===== config.mk =====
export PLATFORM = asap7
export DESIGN_NAME = ssc_change_dispenser_flat
export DESIGN_NICKNAME = d
export VERILOG_FILES = /design/src/rtl/ssc_change_dispenser_if.sv /design/src/rtl/ssc_change_dispenser.sv /design/src/flat_wrapper.sv
export SDC_FILE = /design/constraint.sdc
export NUM_CORES = 1
export LEC_CHECK = 0
export ABC_AREA = 1
export BUFFER_PORTS_ARGS = -buffer_cell BUFx2_ASAP7_75t_R
export CORE_UTILIZATION = 43
export CORNER = WC
export CTS_CLUSTER_DIAMETER = 5
export CTS_CLUSTER_SIZE = 20
export DETAILED_ROUTE_END_ITERATION = 12
export PLACE_DENSITY = 0.65
export SYNTH_ARGS = -nofsm -noshare
export SYNTH_HDL_FRONTEND = slang
export SYNTH_SLANG_ARGS = --single-unit

===== constraint.sdc =====
# times in ps, capacitances in fF
create_clock -name clk -period 639 [get_ports clk]
set_input_delay 63.9 -clock clk [delete_from_list [all_inputs] [get_ports clk]]
set_output_delay 63.9 -clock clk [all_outputs]
set_load 2 [all_outputs]

===== src/rtl/ssc_change_dispenser_if.sv =====
// Change-dispenser handshake bundle: request in, coin stream out, completion.
// master = request/coin consumer side, slave = dispenser.
interface ssc_change_dispenser_if;
  logic       in_valid;
  logic [8:0] in_change;
  logic       in_ready;
  logic       coin_valid;
  logic [6:0] coin_value;
  logic       coin_ready;
  logic       done;
  logic [3:0] coin_cnt;

  modport master (
    output in_valid,
    output in_change,
    input  in_ready,
    input  coin_valid,
    input  coin_value,
    output coin_ready,
    input  done,
    input  coin_cnt
  );

  modport slave (
    input  in_valid,
    input  in_change,
    output in_ready,
    output coin_valid,
    output coin_value,
    input  coin_ready,
    output done,
    output coin_cnt
  );
endinterface


===== src/rtl/ssc_change_dispenser.sv =====
// Greedy change dispenser: accepts an amount, emits one coin per handshake
// (largest denomination not exceeding the remainder), then pulses done with
// the coin count for one cycle.
// Optional feature: define SSC_COIN100_EN to enable the 100 coin (top priority).
module ssc_change_dispenser (
  input  logic                   clk,
  input  logic                   rst_n,
  ssc_change_dispenser_if.slave  bus
);

  typedef enum logic [1:0] {
    IDLE = 2'd0,
    DISP = 2'd1,
    DONE = 2'd2
  } state_t;

  state_t     state, state_nxt;
  logic [8:0] remainder;
  logic [3:0] coin_cnt_q;
  logic [6:0] coin_sel;
  logic       accept;
  logic       coin_xfer;

  assign accept    = (state == IDLE) && bus.in_valid;
  assign coin_xfer = (state == DISP) && bus.coin_ready;

  // Greedy denomination pick from the current remainder; zero outside DISP
  always_comb begin
    coin_sel = '0;
    if (state == DISP) begin
`ifdef SSC_COIN100_EN
      if (remainder >= 9'd100)
        coin_sel = 7'd100;
      else
`endif
      if (remainder >= 9'd50)
        coin_sel = 7'd50;
      else if (remainder >= 9'd10)
        coin_sel = 7'd10;
      else if (remainder >= 9'd5)
        coin_sel = 7'd5;
      else if (remainder != 9'd0)
        coin_sel = 7'd1;
      else
        coin_sel = '0;
    end
  end

  // State register
  always_ff @(posedge clk or negedge rst_n) begin
    if (!rst_n)
      state <= IDLE;
    else
      state <= state_nxt;
  end

  // Next-state logic
  always_comb begin
    state_nxt = state;
    case (state)
      IDLE: begin
        if (bus.in_valid) begin
          if (bus.in_change != 9'd0)
            state_nxt = DISP;
          else
            state_nxt = DONE;
        end
      end
      DISP: begin
        if (bus.coin_ready && (remainder == {2'b00, coin_sel}))
          state_nxt = DONE;
      end
      DONE:    state_nxt = IDLE;
      default: state_nxt = IDLE;
    endcase
  end

  // Remainder and coin counter: load/clear on accept, update per coin handshake
  always_ff @(posedge clk or negedge rst_n) begin
    if (!rst_n) begin
      remainder  <= '0;
      coin_cnt_q <= '0;
    end else if (accept) begin
      remainder  <= bus.in_change;
      coin_cnt_q <= '0;
    end else if (coin_xfer) begin
      remainder  <= remainder - {2'b00, coin_sel};
      coin_cnt_q <= coin_cnt_q + 4'd1;
    end
  end

  // Output decode from state
  always_comb begin
    bus.in_ready   = (state == IDLE);
    bus.coin_valid = (state == DISP);
    bus.coin_value = coin_sel;
    bus.done       = (state == DONE);
    bus.coin_cnt   = (state == DONE) ? coin_cnt_q : '0;
  end

endmodule


===== src/flat_wrapper.sv =====
// flat-port wrapper written by rule: the top's interface ports become plain ports
module ssc_change_dispenser_flat 
  (clk, rst_n, bus_in_valid, bus_in_change, bus_in_ready, bus_coin_valid, bus_coin_value, bus_coin_ready, bus_done, bus_coin_cnt);
  ssc_change_dispenser_if bus_i ();
  input  logic clk;
  input  logic rst_n;
  input wire logic [$bits(bus_i.in_valid)-1:0] bus_in_valid;
  input wire logic [$bits(bus_i.in_change)-1:0] bus_in_change;
  output wire logic [$bits(bus_i.in_ready)-1:0] bus_in_ready;
  output wire logic [$bits(bus_i.coin_valid)-1:0] bus_coin_valid;
  output wire logic [$bits(bus_i.coin_value)-1:0] bus_coin_value;
  input wire logic [$bits(bus_i.coin_ready)-1:0] bus_coin_ready;
  output wire logic [$bits(bus_i.done)-1:0] bus_done;
  output wire logic [$bits(bus_i.coin_cnt)-1:0] bus_coin_cnt;
  assign bus_i.in_valid = bus_in_valid;
  assign bus_i.in_change = bus_in_change;
  assign bus_in_ready = bus_i.in_ready;
  assign bus_coin_valid = bus_i.coin_valid;
  assign bus_coin_value = bus_i.coin_value;
  assign bus_i.coin_ready = bus_coin_ready;
  assign bus_done = bus_i.done;
  assign bus_coin_cnt = bus_i.coin_cnt;
  ssc_change_dispenser u_core (.clk(clk), .rst_n(rst_n), .bus(bus_i));
endmodule

==> flow_results.xml, run 1 <==
<?xml version="1.0" encoding="UTF-8"?>
<metrics>
  <group name="cells_and_area">
    <metric name="multi_input_comb_area" unit="um^2">12.3</metric>
    <metric name="syn2layout_area_growth" unit="%">20.2</metric>
    <metric name="fin_util" unit="">0.527</metric>
    <metric name="seq_area" unit="um^2">5.69</metric>
    <metric name="final_common_cell" unit="">BUFx2_ASAP7_75t_R</metric>
    <metric name="antenna_cells" unit="">0</metric>
    <metric name="fillerInstances" unit="">255</metric>
    <metric name="stdcell_area" unit="um^2">24.2</metric>
    <metric name="final_cell_count_no_fill" unit="">254</metric>
    <metric name="layout-drive-gt1-share" unit="">0.328</metric>
    <metric name="most-common-layout-cells" unit="">BUFx2_ASAP7_75t_R (33), INVx1_ASAP7_75t_R (26), NAND2x1_ASAP7_75t_R (16)</metric>
    <metric name="number_of_nets_in_the_layout" unit="">220</metric>
  </group>
  <group name="timing">
    <metric name="max_slew.worst_pin.slew" unit="ps">113</metric>
    <metric name="share_of_the_clock_period_used_by_the_worst_path_after_layout" unit="">0.956</metric>
    <metric name="report.final.slew_viol_count" unit="">0</metric>
    <metric name="setup-violations-final" unit="">0</metric>
    <metric name="grt_setup_unrepaired" unit="">no</metric>
    <metric name="timing.max_slew.rel_slack" unit="">0.647</metric>
    <metric name="finalWorstSetupSlack" unit="ps">28.4</metric>
    <metric name="hold_ws" unit="ps">18.0</metric>
    <metric name="final-hold-violation-count" unit="">0</metric>
    <metric name="finalSetupTns" unit="ps">0</metric>
    <metric name="worst_clock_skew" unit="ps">7.23</metric>
    <metric name="fmax" unit="MHz">1640</metric>
    <metric name="final.min_clock_period" unit="ps">611</metric>
  </group>
  <group name="cts">
    <metric name="tritoncts_buffer_count" unit="">3</metric>
    <metric name="cts_resized" unit="">0</metric>
    <metric name="cts.htree.levels" unit="">1</metric>
    <metric name="cts_setup_buffers" unit="">0</metric>
    <metric name="clk_tree_root_cell" unit="">BUFx2_ASAP7_75t_R</metric>
    <metric name="cts_sinks" unit="">15</metric>
    <metric name="path_clk_slew" unit="ps">54</metric>
    <metric name="cts_tree" unit="">done</metric>
    <metric name="clk_latency" unit="ps">69</metric>
    <metric name="clock_tree.buffer_depth" unit="">2</metric>
  </group>
  <group name="synth">
    <metric name="sequential_element_share_of_the_synthesized_area" unit="">0.282</metric>
    <metric name="synth_largest_type_area_fraction" unit="">0.282</metric>
    <metric name="async_reset_ff_frac" unit="">1.00</metric>
    <metric name="synth.cell_area" unit="um^2">20.2</metric>
    <metric name="post_syn_instances" unit="">161</metric>
    <metric name="ys.flop_type" unit="">DFFASRHQNx1_ASAP7_75t_R</metric>
    <metric name="syn_area_per_cell" unit="um^2">0.125</metric>
    <metric name="synthDominantAreaCellType" unit="">DFFASRHQNx1_ASAP7_75t_R</metric>
    <metric name="ys_ff_latch" unit="">15</metric>
    <metric name="ys_types" unit="">34</metric>
    <metric name="synth.area.top_cells" unit="">DFFASRHQNx1_ASAP7_75t_R (28%), NAND2x1_ASAP7_75t_R (6.9%), AND3x1_ASAP7_75t_R (6.5%), INVx1_ASAP7_75t_R (5.6%), XOR2x2_ASAP7_75t_R (5.6%)</metric>
    <metric name="synth-warning-count" unit="">1</metric>
  </group>
  <group name="outcome">
    <metric name="result_of_the_run" unit="">finished, final reports clean</metric>
  </group>
  <group name="setup_path">
    <metric name="crit_fanout" unit="">5</metric>
    <metric name="worst-endpoint-arrival" unit="ps">649</metric>
    <metric name="timing_worst_setup_path_type" unit="">reg2reg</metric>
    <metric name="setup.worst_path.end_class" unit="">flop</metric>
    <metric name="critPathRequiredTime" unit="ps">678</metric>
    <metric name="crit_path_start_kind" unit="">flop</metric>
  </group>
  <group name="power">
    <metric name="sequential_group_share_of_total_power" unit="">0.214</metric>
    <metric name="internal_power_consumption" unit="uW">121</metric>
    <metric name="p_switching" unit="uW">120</metric>
    <metric name="comb_power_share" unit="">0.731</metric>
    <metric name="p_leak" unit="nW">220</metric>
    <metric name="clk_network_pwr_share" unit="">0.055</metric>
    <metric name="total_power" unit="uW">241</metric>
    <metric name="irDropWorstVdd" unit="mV">1.91</metric>
    <metric name="power.density_cell_area" unit="nW/um^2">9950</metric>
    <metric name="swShare" unit="">0.499</metric>
  </group>
  <group name="floorplan">
    <metric name="dieArea" unit="um^2">78.2</metric>
    <metric name="die_x" unit="um">8.85</metric>
    <metric name="top_level_ports" unit="">27</metric>
    <metric name="placement_rows" unit="">25</metric>
    <metric name="die_height" unit="um">8.85</metric>
    <metric name="effective_utilization_at_floorplan" unit="">0.439</metric>
    <metric name="core_region_area" unit="um^2">45.9</metric>
  </group>
  <group name="global_route">
    <metric name="number_of_global_route_vias_before_repair" unit="">1411</metric>
    <metric name="grt_first_pass_wirelength" unit="um">686</metric>
    <metric name="grt_max_degree" unit="">16</metric>
    <metric name="grt_remaining_overflow" unit="">0</metric>
    <metric name="grt_usage" unit="">0.0705</metric>
  </group>
  <group name="place">
    <metric name="finalWeightedCongestion" unit="">0.529</metric>
    <metric name="post_dp_cell_area" unit="um^2">23.8</metric>
    <metric name="buffer_ports.inserted" unit="">25</metric>
    <metric name="preCtsSetupSlack" unit="ps">37.2</metric>
    <metric name="dp.cells" unit="">249</metric>
    <metric name="dp_hpwl" unit="um">360</metric>
  </group>
  <group name="drt">
    <metric name="ant_nets" unit="">0</metric>
    <metric name="drt_pre_antenna_iters" unit="">3</metric>
    <metric name="drc" unit="">0</metric>
    <metric name="wl_per_cell" unit="um">1.71</metric>
    <metric name="dr_total_vias" unit="">1556</metric>
    <metric name="detail_route.iter0.violations" unit="">31</metric>
    <metric name="routed_wirelength" unit="um">434</metric>
    <metric name="vias_per_cell" unit="">6.13</metric>
  </group>
  <group name="min_path">
    <metric name="min_path_type" unit="">in2reg</metric>
  </group>
  <group name="run">
    <metric name="drv.max_cap_violation_count" unit="">0</metric>
  </group>
</metrics>
==> final cells by class <==
| type | count | area share |
|---|---|---|
| repair buffers | 30 | 0.0903 |
| flip-flops and latches | 15 | 0.235 |
| tie cells | 16 | 0.0289 |
| multi-input cells | 108 | 0.507 |
| clock inverters | 1 | 0.00361 |
| clock buffers | 3 | 0.00903 |
| inverters | 31 | 0.0662 |
| well taps | 50 | 0.0602 |
==> critical path: stages, from the launching register on <==
cell                     delay, ps
DFFASRHQNx1_ASAP7_75t_R        136
INVx1_ASAP7_75t_R               37
OR3x1_ASAP7_75t_R               57
OR4x2_ASAP7_75t_R               68
AND3x1_ASAP7_75t_R              32
FAx1_ASAP7_75t_R                58
FAx1_ASAP7_75t_R                46
INVx1_ASAP7_75t_R               31
NAND2x1_ASAP7_75t_R             21
AO21x1_ASAP7_75t_R              35
XOR2x2_ASAP7_75t_R              41
OAI21x1_ASAP7_75t_R             18
==> cells in the mapped netlist (2+ instances only) <==
cell / number
AND2x2_ASAP7_75t_R: 3
AND2x4_ASAP7_75t_R: 2
AND3x1_ASAP7_75t_R: 15
AO21x1_ASAP7_75t_R: 6
AO221x1_ASAP7_75t_R: 2
AO32x1_ASAP7_75t_R: 2
AOI21x1_ASAP7_75t_R: 7
AOI22x1_ASAP7_75t_R: 2
BUFx2_ASAP7_75t_R: 2
DFFASRHQNx1_ASAP7_75t_R: 15
FAx1_ASAP7_75t_R: 2
INVx1_ASAP7_75t_R: 26
INVx4_ASAP7_75t_R: 3
INVx5_ASAP7_75t_R: 2
NAND2x1_ASAP7_75t_R: 16
NAND3x1_ASAP7_75t_R: 5
NOR2x1_ASAP7_75t_R: 9
NOR2x2_ASAP7_75t_R: 6
NOR3x1_ASAP7_75t_R: 2
OA21x2_ASAP7_75t_R: 4
OA22x2_ASAP7_75t_R: 2
OAI21x1_ASAP7_75t_R: 9
OR3x1_ASAP7_75t_R: 2
XOR2x2_ASAP7_75t_R: 7
==> layer usage <==
metal	vias to the layer above	wire (um)	track usage	share of wire
M7	-	0	0	0
M6	0	0	0	0
M5	0	18	0.0223	0.041
M4	24	44	0.0170	0.10
M3	118	215	0.141	0.50
M2	823	154	0.160	0.35
M1	591	-	-	-
==> cells by family (layout without fill, tap and decap cells) <==
kind of cell	count (synthesis)	after routing	synth area share
buf+inv	36	65	0.104
compound gates	37	37	0.213
flops	15	15	0.282
simple gates	62	62	0.321
xor+xnor	7	7	0.0557
fa+ha+maj	2	2	0.0203
other cells	2	16	0.00434
==> power by group through the flow <==
stage / Clock [mW] / Sequential (mW) / Combinational (mW)
floorplan: 0 / 0.0507 / 0.154
global placement: 0 / 0.0518 / 0.173
detailed placement: 0 / 0.0524 / 0.176
CTS: 0.0132 / 0.0516 / 0.176
global route: 0.0140 / 0.0525 / 0.185
finish: 0.0132 / 0.0516 / 0.176
==> registers in the layout, summed over array words and instances (netlist names) <==
register           count
u_core.state           2
u_core.remainder       9
u_core.coin_cnt_q      4
==> path summary, 6_finish.rpt <==
check / startpoint / endpoint / slack [ps] / depth (start not counted)
min reg2reg: u_core.coin_cnt_q[2] / u_core.coin_cnt_q[2] / 110 / 2
max: u_core.remainder[1] / u_core.remainder[5] / 28 / 11
min: bus_in_change[0] / u_core.remainder[0] / 18 / 3
max reg2reg: u_core.remainder[1] / u_core.remainder[5] / 28 / 11
min in group asynchronous: rst_n / u_core.remainder[0] / 19 / 2
max in group asynchronous: rst_n / u_core.coin_cnt_q[0] / 585 / 2
==> what timing repair did <==
item / CTS / global route
setup endpoints to repair: 0 / 0
hold buffers: 1 / 0
endpoints found under the hold margin: 11 / 0
No activity file was read; power rests on OpenSTA's default activity.
==> run 2: changes to the inputs <==
- CORE_UTILIZATION: 43 -> 57
- PLACE_DENSITY: 0.65 -> 0.82
==> run 2 against run 1 <==
Worst setup slack gained 12 ps. Non-clock buffer count unchanged. First-iteration DRC count grew 55%. Die area is 19% lower. Register-to-register slack improved by 12 ps. Sequential cell count unchanged. Combinational power hardly changed. Clock skew decreased by 1.9 ps. Largest cell class unchanged.
==> flow_results.xml, run 2 (synthesis gave the netlist of run 1 again) <==
<?xml version="1.0" encoding="UTF-8"?>
<metrics>
  <group name="cts">
    <metric name="cts.htree.levels" unit="">1</metric>
    <metric name="path_clk_slew" unit="ps">45</metric>
    <metric name="cts_tree" unit="">done</metric>
    <metric name="clock_tree.buffer_depth" unit="">2</metric>
    <metric name="tritoncts_buffer_count" unit="">3</metric>
    <metric name="cts_sinks" unit="">15</metric>
    <metric name="clk_tree_root_cell" unit="">BUFx2_ASAP7_75t_R</metric>
    <metric name="cts_setup_buffers" unit="">0</metric>
    <metric name="clk_latency" unit="ps">65</metric>
  </group>
  <group name="setup_path">
    <metric name="crit_path_start_kind" unit="">flop</metric>
    <metric name="critPathRequiredTime" unit="ps">680</metric>
    <metric name="timing_worst_setup_path_type" unit="">reg2reg</metric>
    <metric name="worst_path_most_repeated_cell" unit="">FAx1_ASAP7_75t_R</metric>
    <metric name="worst-endpoint-arrival" unit="ps">639</metric>
    <metric name="crit_fanout" unit="">5</metric>
    <metric name="worst_r2r_endpoint" unit="">u_core.remainder[5]</metric>
    <metric name="worst_setup_path_startpoint" unit="">u_core.remainder[2]</metric>
    <metric name="cpLargestDelayFamily" unit="">simple AND/OR/NAND/NOR gates</metric>
    <metric name="rr_startpoint" unit="">u_core.remainder[2]</metric>
    <metric name="critical_path.n_buffers_inverters" unit="">2</metric>
    <metric name="timing.critical_path.slowest_cell_delay" unit="ps">132</metric>
    <metric name="r2r_cells" unit="">11</metric>
    <metric name="setup.worst_path.end_class" unit="">flop</metric>
    <metric name="r2r_setup_slack" unit="ps">41</metric>
    <metric name="cp-endpoint" unit="">u_core.remainder[5]</metric>
    <metric name="crit_path_cells" unit="">INVx4 &gt; OR3x1 &gt; OR4x2 &gt; AND3x1 &gt; FAx1 &gt; FAx1 &gt; INVx1 &gt; NAND2x1 &gt; AO21x1 &gt; XOR2x2 &gt; OAI21x1</metric>
    <metric name="worst_path_max_delay_cell" unit="">DFFASRHQNx1_ASAP7_75t_R</metric>
    <metric name="path_depth" unit="">11</metric>
  </group>
  <group name="timing">
    <metric name="report.final.slew_viol_count" unit="">0</metric>
    <metric name="worst_clock_skew" unit="ps">5.30</metric>
    <metric name="grt_setup_unrepaired" unit="">no</metric>
    <metric name="setup-violations-final" unit="">0</metric>
    <metric name="fmax" unit="MHz">1670</metric>
    <metric name="max_slew.worst_pin.slew" unit="ps">113</metric>
    <metric name="share_of_the_clock_period_used_by_the_worst_path_after_layout" unit="">0.936</metric>
    <metric name="final.min_clock_period" unit="ps">598</metric>
    <metric name="timing.max_slew.rel_slack" unit="">0.648</metric>
    <metric name="finalSetupTns" unit="ps">0</metric>
    <metric name="final-hold-violation-count" unit="">0</metric>
  </group>
  <group name="global_route">
    <metric name="grt_first_pass_wirelength" unit="um">689</metric>
    <metric name="grt_remaining_overflow" unit="">0</metric>
    <metric name="number_of_global_route_vias_before_repair" unit="">1507</metric>
    <metric name="grt_usage" unit="">0.0878</metric>
    <metric name="grt_max_degree" unit="">16</metric>
  </group>
  <group name="floorplan">
    <metric name="effective_utilization_at_floorplan" unit="">0.604</metric>
    <metric name="dieArea" unit="um^2">63.1</metric>
    <metric name="die_height" unit="um">7.95</metric>
    <metric name="placement_rows" unit="">21</metric>
    <metric name="top_level_ports" unit="">27</metric>
    <metric name="core_region_area" unit="um^2">33.4</metric>
    <metric name="die_x" unit="um">7.95</metric>
  </group>
  <group name="drt">
    <metric name="wl_per_cell" unit="um">1.69</metric>
    <metric name="drc" unit="">0</metric>
    <metric name="ant_nets" unit="">0</metric>
    <metric name="routed_wirelength" unit="um">416</metric>
    <metric name="detail_route.iter0.violations" unit="">48</metric>
    <metric name="dr_total_vias" unit="">1567</metric>
    <metric name="drt_pre_antenna_iters" unit="">4</metric>
    <metric name="vias_per_cell" unit="">6.37</metric>
  </group>
  <group name="cells_and_area">
    <metric name="registers.top_by_ff_count" unit="">u_core.remainder</metric>
    <metric name="number_of_nets_in_the_layout" unit="">220</metric>
    <metric name="most-common-layout-cells" unit="">BUFx2_ASAP7_75t_R (33), INVx1_ASAP7_75t_R (26), NAND2x1_ASAP7_75t_R (16)</metric>
    <metric name="fin_util" unit="">0.722</metric>
    <metric name="fillerInstances" unit="">192</metric>
    <metric name="largest_reg_flops" unit="">9</metric>
    <metric name="layout-drive-gt1-share" unit="">0.328</metric>
    <metric name="syn2layout_area_growth" unit="%">19.6</metric>
    <metric name="antenna_cells" unit="">0</metric>
    <metric name="top_regs" unit="">u_core.remainder x9, u_core.coin_cnt_q x4, u_core.state x2</metric>
    <metric name="final_common_cell" unit="">BUFx2_ASAP7_75t_R</metric>
  </group>
  <group name="power">
    <metric name="power.density_cell_area" unit="nW/um^2">10200</metric>
    <metric name="p_leak" unit="nW">223</metric>
    <metric name="irDropWorstVdd" unit="mV">7.40</metric>
  </group>
  <group name="outcome">
    <metric name="result_of_the_run" unit="">finished, final reports clean</metric>
  </group>
  <group name="place">
    <metric name="dp_hpwl" unit="um">341</metric>
    <metric name="finalWeightedCongestion" unit="">0.514</metric>
    <metric name="buffer_ports.inserted" unit="">25</metric>
  </group>
  <group name="run">
    <metric name="drv.max_cap_violation_count" unit="">0</metric>
  </group>
  <group name="min_path">
    <metric name="min_path_type" unit="">in2async</metric>
  </group>
</metrics>
## run 2: cell count changes in the layout (fill, tap and decap cells not counted)
cell,before,now
BUFx10_ASAP7_75t_R,0,1
INVx4_ASAP7_75t_R,4,3
## run 2: what timing repair did
| item | CTS | global route |
|---|---|---|
| gates resized for setup | 0 | 0 |
| hold buffers | 0 | 1 |
| endpoints found under the hold margin | 0 | 1 |
## run 2: worst register-to-register path: stages, from the launching register on
cell and delay (ps):
DFFASRHQNx1_ASAP7_75t_R 132, INVx4_ASAP7_75t_R 33, OR3x1_ASAP7_75t_R 59, OR4x2_ASAP7_75t_R 69
AND3x1_ASAP7_75t_R 32, FAx1_ASAP7_75t_R 58, FAx1_ASAP7_75t_R 47, INVx1_ASAP7_75t_R 32
NAND2x1_ASAP7_75t_R 20, AO21x1_ASAP7_75t_R 35, XOR2x2_ASAP7_75t_R 41, OAI21x1_ASAP7_75t_R 17
## run 2: area by class of cell
class,count,area (um^2),area share
Multi-Input combinational cell,108,12.3,0.509
Sequential cell,15,5.69,0.236
Timing Repair Buffer,30,2.19,0.0907
Inverter,31,1.60,0.0665
Tap cell,42,1.22,0.0508
Tie cell,16,0.700,0.0290
Clock buffer,4,0.423,0.0175
## run 2: metal layers
metal  GRT usage  wire (um)  vias to the layer above
M7             0          0                        -
M6             0          0                        0
M5        0.0283         19                        0
M4        0.0184         47                       22
M3         0.180        205                      121
M2         0.202        143                      833
M1             -          -                      591
## run 2: power breakdown
part           switching, mW  total (mW)  internal (mW)
Sequential            0.0150      0.0518         0.0367
Combinational         0.0974       0.177         0.0794
Clock                0.00749      0.0164        0.00889
Total                  0.120       0.245          0.125
## run 2: worst min-delay path by stage
stage | start | cells after the start | endpoint
4_1_cts | rst_n | 1 | u_core.remainder[7]
3_5_place_dp | rst_n | 1 | u_core.remainder[7]
6_report | rst_n | 2 | u_core.remainder[7]
5_1_grt | rst_n | 2 | u_core.remainder[7]
2_1_floorplan | rst_n | 0 | u_core.coin_cnt_q[0]
3_3_place_gp | rst_n | 1 | u_core.coin_cnt_q[2]
## run 2: per-stage QoR
stage          total power [mW]  area, um^2  hold slack, ps  cells  worst slack [ps]
2_1_floorplan             0.205        20.8            35.7    175              69.2
6_report                  0.245        24.1            22.1    246              40.8
4_1_cts                   0.245        24.0            1.49    245              41.5
3_3_place_gp              0.224        23.6            84.0    241              54.3
5_1_grt                   0.254        24.1            22.3    246              22.1
3_5_place_dp              0.228        23.6            83.6    241              44.8
==> run 3: changes to the inputs <==
- RECOVER_POWER: not set -> 50
==> run 3 against run 2 <==
Power shrank 0.68%. Sequential share of layout area rose by 0.11 points. Sequential power hardly changed. Clock-buffer cell count did not move. Maximum frequency decreased by 0.88%. Hold slack better by 0.076 ps. Non-clock buffer count did not move. Design area shrank 0.48%. Largest cell class unchanged.
==> flow_results.xml, run 3 (synthesis gave the netlist of run 1 again) <==
<?xml version="1.0" encoding="UTF-8"?>
<metrics>
  <group name="cells_and_area">
    <metric name="final_common_cell" unit="">BUFx2_ASAP7_75t_R</metric>
    <metric name="stdcell_area" unit="um^2">24.0</metric>
    <metric name="syn2layout_area_growth" unit="%">19.0</metric>
    <metric name="antenna_cells" unit="">0</metric>
    <metric name="top_regs" unit="">u_core.remainder x9, u_core.coin_cnt_q x4, u_core.state x2</metric>
    <metric name="layout-drive-gt1-share" unit="">0.319</metric>
    <metric name="registers.top_by_ff_count" unit="">u_core.remainder</metric>
    <metric name="final_cell_count_no_fill" unit="">246</metric>
    <metric name="most-common-layout-cells" unit="">BUFx2_ASAP7_75t_R (33), INVx1_ASAP7_75t_R (27), NAND2x1_ASAP7_75t_R (16)</metric>
    <metric name="largest_reg_flops" unit="">9</metric>
    <metric name="number_of_nets_in_the_layout" unit="">220</metric>
  </group>
  <group name="run">
    <metric name="drv.max_cap_violation_count" unit="">0</metric>
  </group>
  <group name="setup_path">
    <metric name="setup.worst_path.end_class" unit="">flop</metric>
    <metric name="r2r_cells" unit="">12</metric>
    <metric name="crit_fanout" unit="">6</metric>
    <metric name="worst_path_max_delay_cell" unit="">DFFASRHQNx1_ASAP7_75t_R</metric>
    <metric name="worst-endpoint-arrival" unit="ps">645</metric>
    <metric name="worst_setup_path_startpoint" unit="">u_core.state[1]</metric>
    <metric name="worst_r2r_endpoint" unit="">u_core.remainder[5]</metric>
    <metric name="rr_startpoint" unit="">u_core.state[1]</metric>
    <metric name="r2r_setup_slack" unit="ps">35</metric>
    <metric name="cp-endpoint" unit="">u_core.remainder[5]</metric>
    <metric name="timing_worst_setup_path_type" unit="">reg2reg</metric>
    <metric name="crit_path_start_kind" unit="">flop</metric>
    <metric name="crit_path_cells" unit="">INVx4 &gt; NOR2x1 &gt; INVx5 &gt; NOR2x1 &gt; AND3x1 &gt; FAx1 &gt; FAx1 &gt; INVx1 &gt; NAND2x1 &gt; AO21x1 &gt; XOR2x2 &gt; OAI21x1</metric>
    <metric name="critPathRequiredTime" unit="ps">680</metric>
    <metric name="timing.critical_path.slowest_cell_delay" unit="ps">134</metric>
  </group>
  <group name="cts">
    <metric name="clk_tree_root_cell" unit="">BUFx2_ASAP7_75t_R</metric>
    <metric name="cts_tree" unit="">done</metric>
    <metric name="tritoncts_buffer_count" unit="">3</metric>
    <metric name="clk_latency" unit="ps">65</metric>
    <metric name="path_clk_slew" unit="ps">45</metric>
    <metric name="cts_setup_buffers" unit="">0</metric>
    <metric name="clock_tree.buffer_depth" unit="">2</metric>
    <metric name="cts.htree.levels" unit="">1</metric>
    <metric name="cts_sinks" unit="">15</metric>
  </group>
  <group name="drt">
    <metric name="dr_total_vias" unit="">1567</metric>
    <metric name="drt_pre_antenna_iters" unit="">4</metric>
    <metric name="routed_wirelength" unit="um">416</metric>
    <metric name="drc" unit="">0</metric>
    <metric name="vias_per_cell" unit="">6.37</metric>
    <metric name="ant_nets" unit="">0</metric>
    <metric name="detail_route.iter0.violations" unit="">48</metric>
    <metric name="wl_per_cell" unit="um">1.69</metric>
  </group>
  <group name="timing">
    <metric name="final.min_clock_period" unit="ps">604</metric>
    <metric name="share_of_the_clock_period_used_by_the_worst_path_after_layout" unit="">0.944</metric>
    <metric name="finalSetupTns" unit="ps">0</metric>
    <metric name="report.final.slew_viol_count" unit="">0</metric>
    <metric name="timing.max_slew.rel_slack" unit="">0.648</metric>
    <metric name="finalWorstSetupSlack" unit="ps">35.5</metric>
    <metric name="fmax" unit="MHz">1660</metric>
    <metric name="grt_setup_unrepaired" unit="">no</metric>
    <metric name="final-hold-violation-count" unit="">0</metric>
    <metric name="max_slew.worst_pin.slew" unit="ps">113</metric>
    <metric name="worst_clock_skew" unit="ps">5.30</metric>
    <metric name="setup-violations-final" unit="">0</metric>
  </group>
  <group name="floorplan">
    <metric name="die_x" unit="um">7.95</metric>
    <metric name="effective_utilization_at_floorplan" unit="">0.604</metric>
    <metric name="core_region_area" unit="um^2">33.4</metric>
    <metric name="die_height" unit="um">7.95</metric>
    <metric name="dieArea" unit="um^2">63.1</metric>
    <metric name="top_level_ports" unit="">27</metric>
    <metric name="placement_rows" unit="">21</metric>
  </group>
  <group name="place">
    <metric name="post_dp_cell_area" unit="um^2">23.6</metric>
    <metric name="finalWeightedCongestion" unit="">0.514</metric>
    <metric name="dp.cells" unit="">241</metric>
    <metric name="dp_hpwl" unit="um">341</metric>
    <metric name="preCtsSetupSlack" unit="ps">44.8</metric>
    <metric name="buffer_ports.inserted" unit="">25</metric>
  </group>
  <group name="power">
    <metric name="power.density_cell_area" unit="nW/um^2">10100</metric>
    <metric name="internal_power_consumption" unit="uW">124</metric>
    <metric name="p_switching" unit="uW">119</metric>
    <metric name="p_leak" unit="nW">221</metric>
    <metric name="swShare" unit="">0.488</metric>
    <metric name="irDropWorstVdd" unit="mV">7.40</metric>
    <metric name="comb_power_share" unit="">0.721</metric>
    <metric name="sequential_group_share_of_total_power" unit="">0.212</metric>
    <metric name="clk_network_pwr_share" unit="">0.067</metric>
  </group>
  <group name="global_route">
    <metric name="grt_first_pass_wirelength" unit="um">689</metric>
    <metric name="number_of_global_route_vias_before_repair" unit="">1507</metric>
    <metric name="grt_max_degree" unit="">16</metric>
    <metric name="grt_remaining_overflow" unit="">0</metric>
    <metric name="grt_usage" unit="">0.0878</metric>
  </group>
  <group name="min_path">
    <metric name="min_path_type" unit="">in2async</metric>
  </group>
  <group name="outcome">
    <metric name="result_of_the_run" unit="">finished, final reports clean</metric>
  </group>
</metrics>
run 3: how the worst min path moves through the flow:
stage / start / slack (ps) / cells after the start / end
floorplan: rst_n / 36 / 0 / u_core.coin_cnt_q[0]
global placement: rst_n / 84 / 1 / u_core.coin_cnt_q[2]
detailed placement: rst_n / 84 / 1 / u_core.remainder[7]
CTS: rst_n / 1 / 1 / u_core.remainder[7]
global route: rst_n / 22 / 2 / u_core.remainder[7]
finish: rst_n / 22 / 2 / u_core.remainder[7]
run 3: timing repair:
action | CTS | global route
resized for setup | 0 | 0
hold buffers | 0 | 1
endpoints found under the hold margin | 0 | 1
run 3: critical path: cells and delay by family (launching register included):
kind,cells,cell delay (ps)
and+or+nand+nor,4,171
xor gates and xnor gates,1,42
AOI/OAI and AO/OA,2,48
buffers and inverters,3,87
adders and majority gates,2,95
DFF,1,134
run 3: final cells by class:
| class | instances | area, um^2 |
|---|---|---|
| Tap cell | 42 | 1.22 |
| Timing Repair Buffer | 30 | 2.19 |
| Fill cell | 194 | 9.39 |
| Inverter | 31 | 1.55 |
| Multi-Input combinational cell | 108 | 12.2 |
| Clock buffer | 4 | 0.423 |
| Tie cell | 16 | 0.700 |
| Sequential cell | 15 | 5.69 |
run 3: power groups by stage:
stage,Clock (mW),Combinational [mW],Sequential [mW]
5_1_grt,0.0171,0.183,0.0523
3_5_place_dp,0,0.176,0.0524
2_1_floorplan,0,0.154,0.0507
6_report,0.0164,0.176,0.0515
4_1_cts,0.0163,0.177,0.0518
3_3_place_gp,0,0.172,0.0517
run 3: through the flow:
step	utilization	total power [mW]	hold WS, ps
floorplan	-	0.205	35.7
global placement	0.707	0.224	84.0
detailed placement	0.707	0.228	83.6
CTS	0.720	0.245	1.49
global route	0.719	0.252	22.3
finish	0.719	0.243	22.2
run 3: metal layers:
layer / global-route usage / part of all wire / wire length [um]
M5: 0.0283 / 0.046 / 19
M3: 0.180 / 0.49 / 205
M7: 0 / 0 / 0
M6: 0 / 0 / 0
M4: 0.0184 / 0.11 / 47
M2: 0.202 / 0.35 / 144
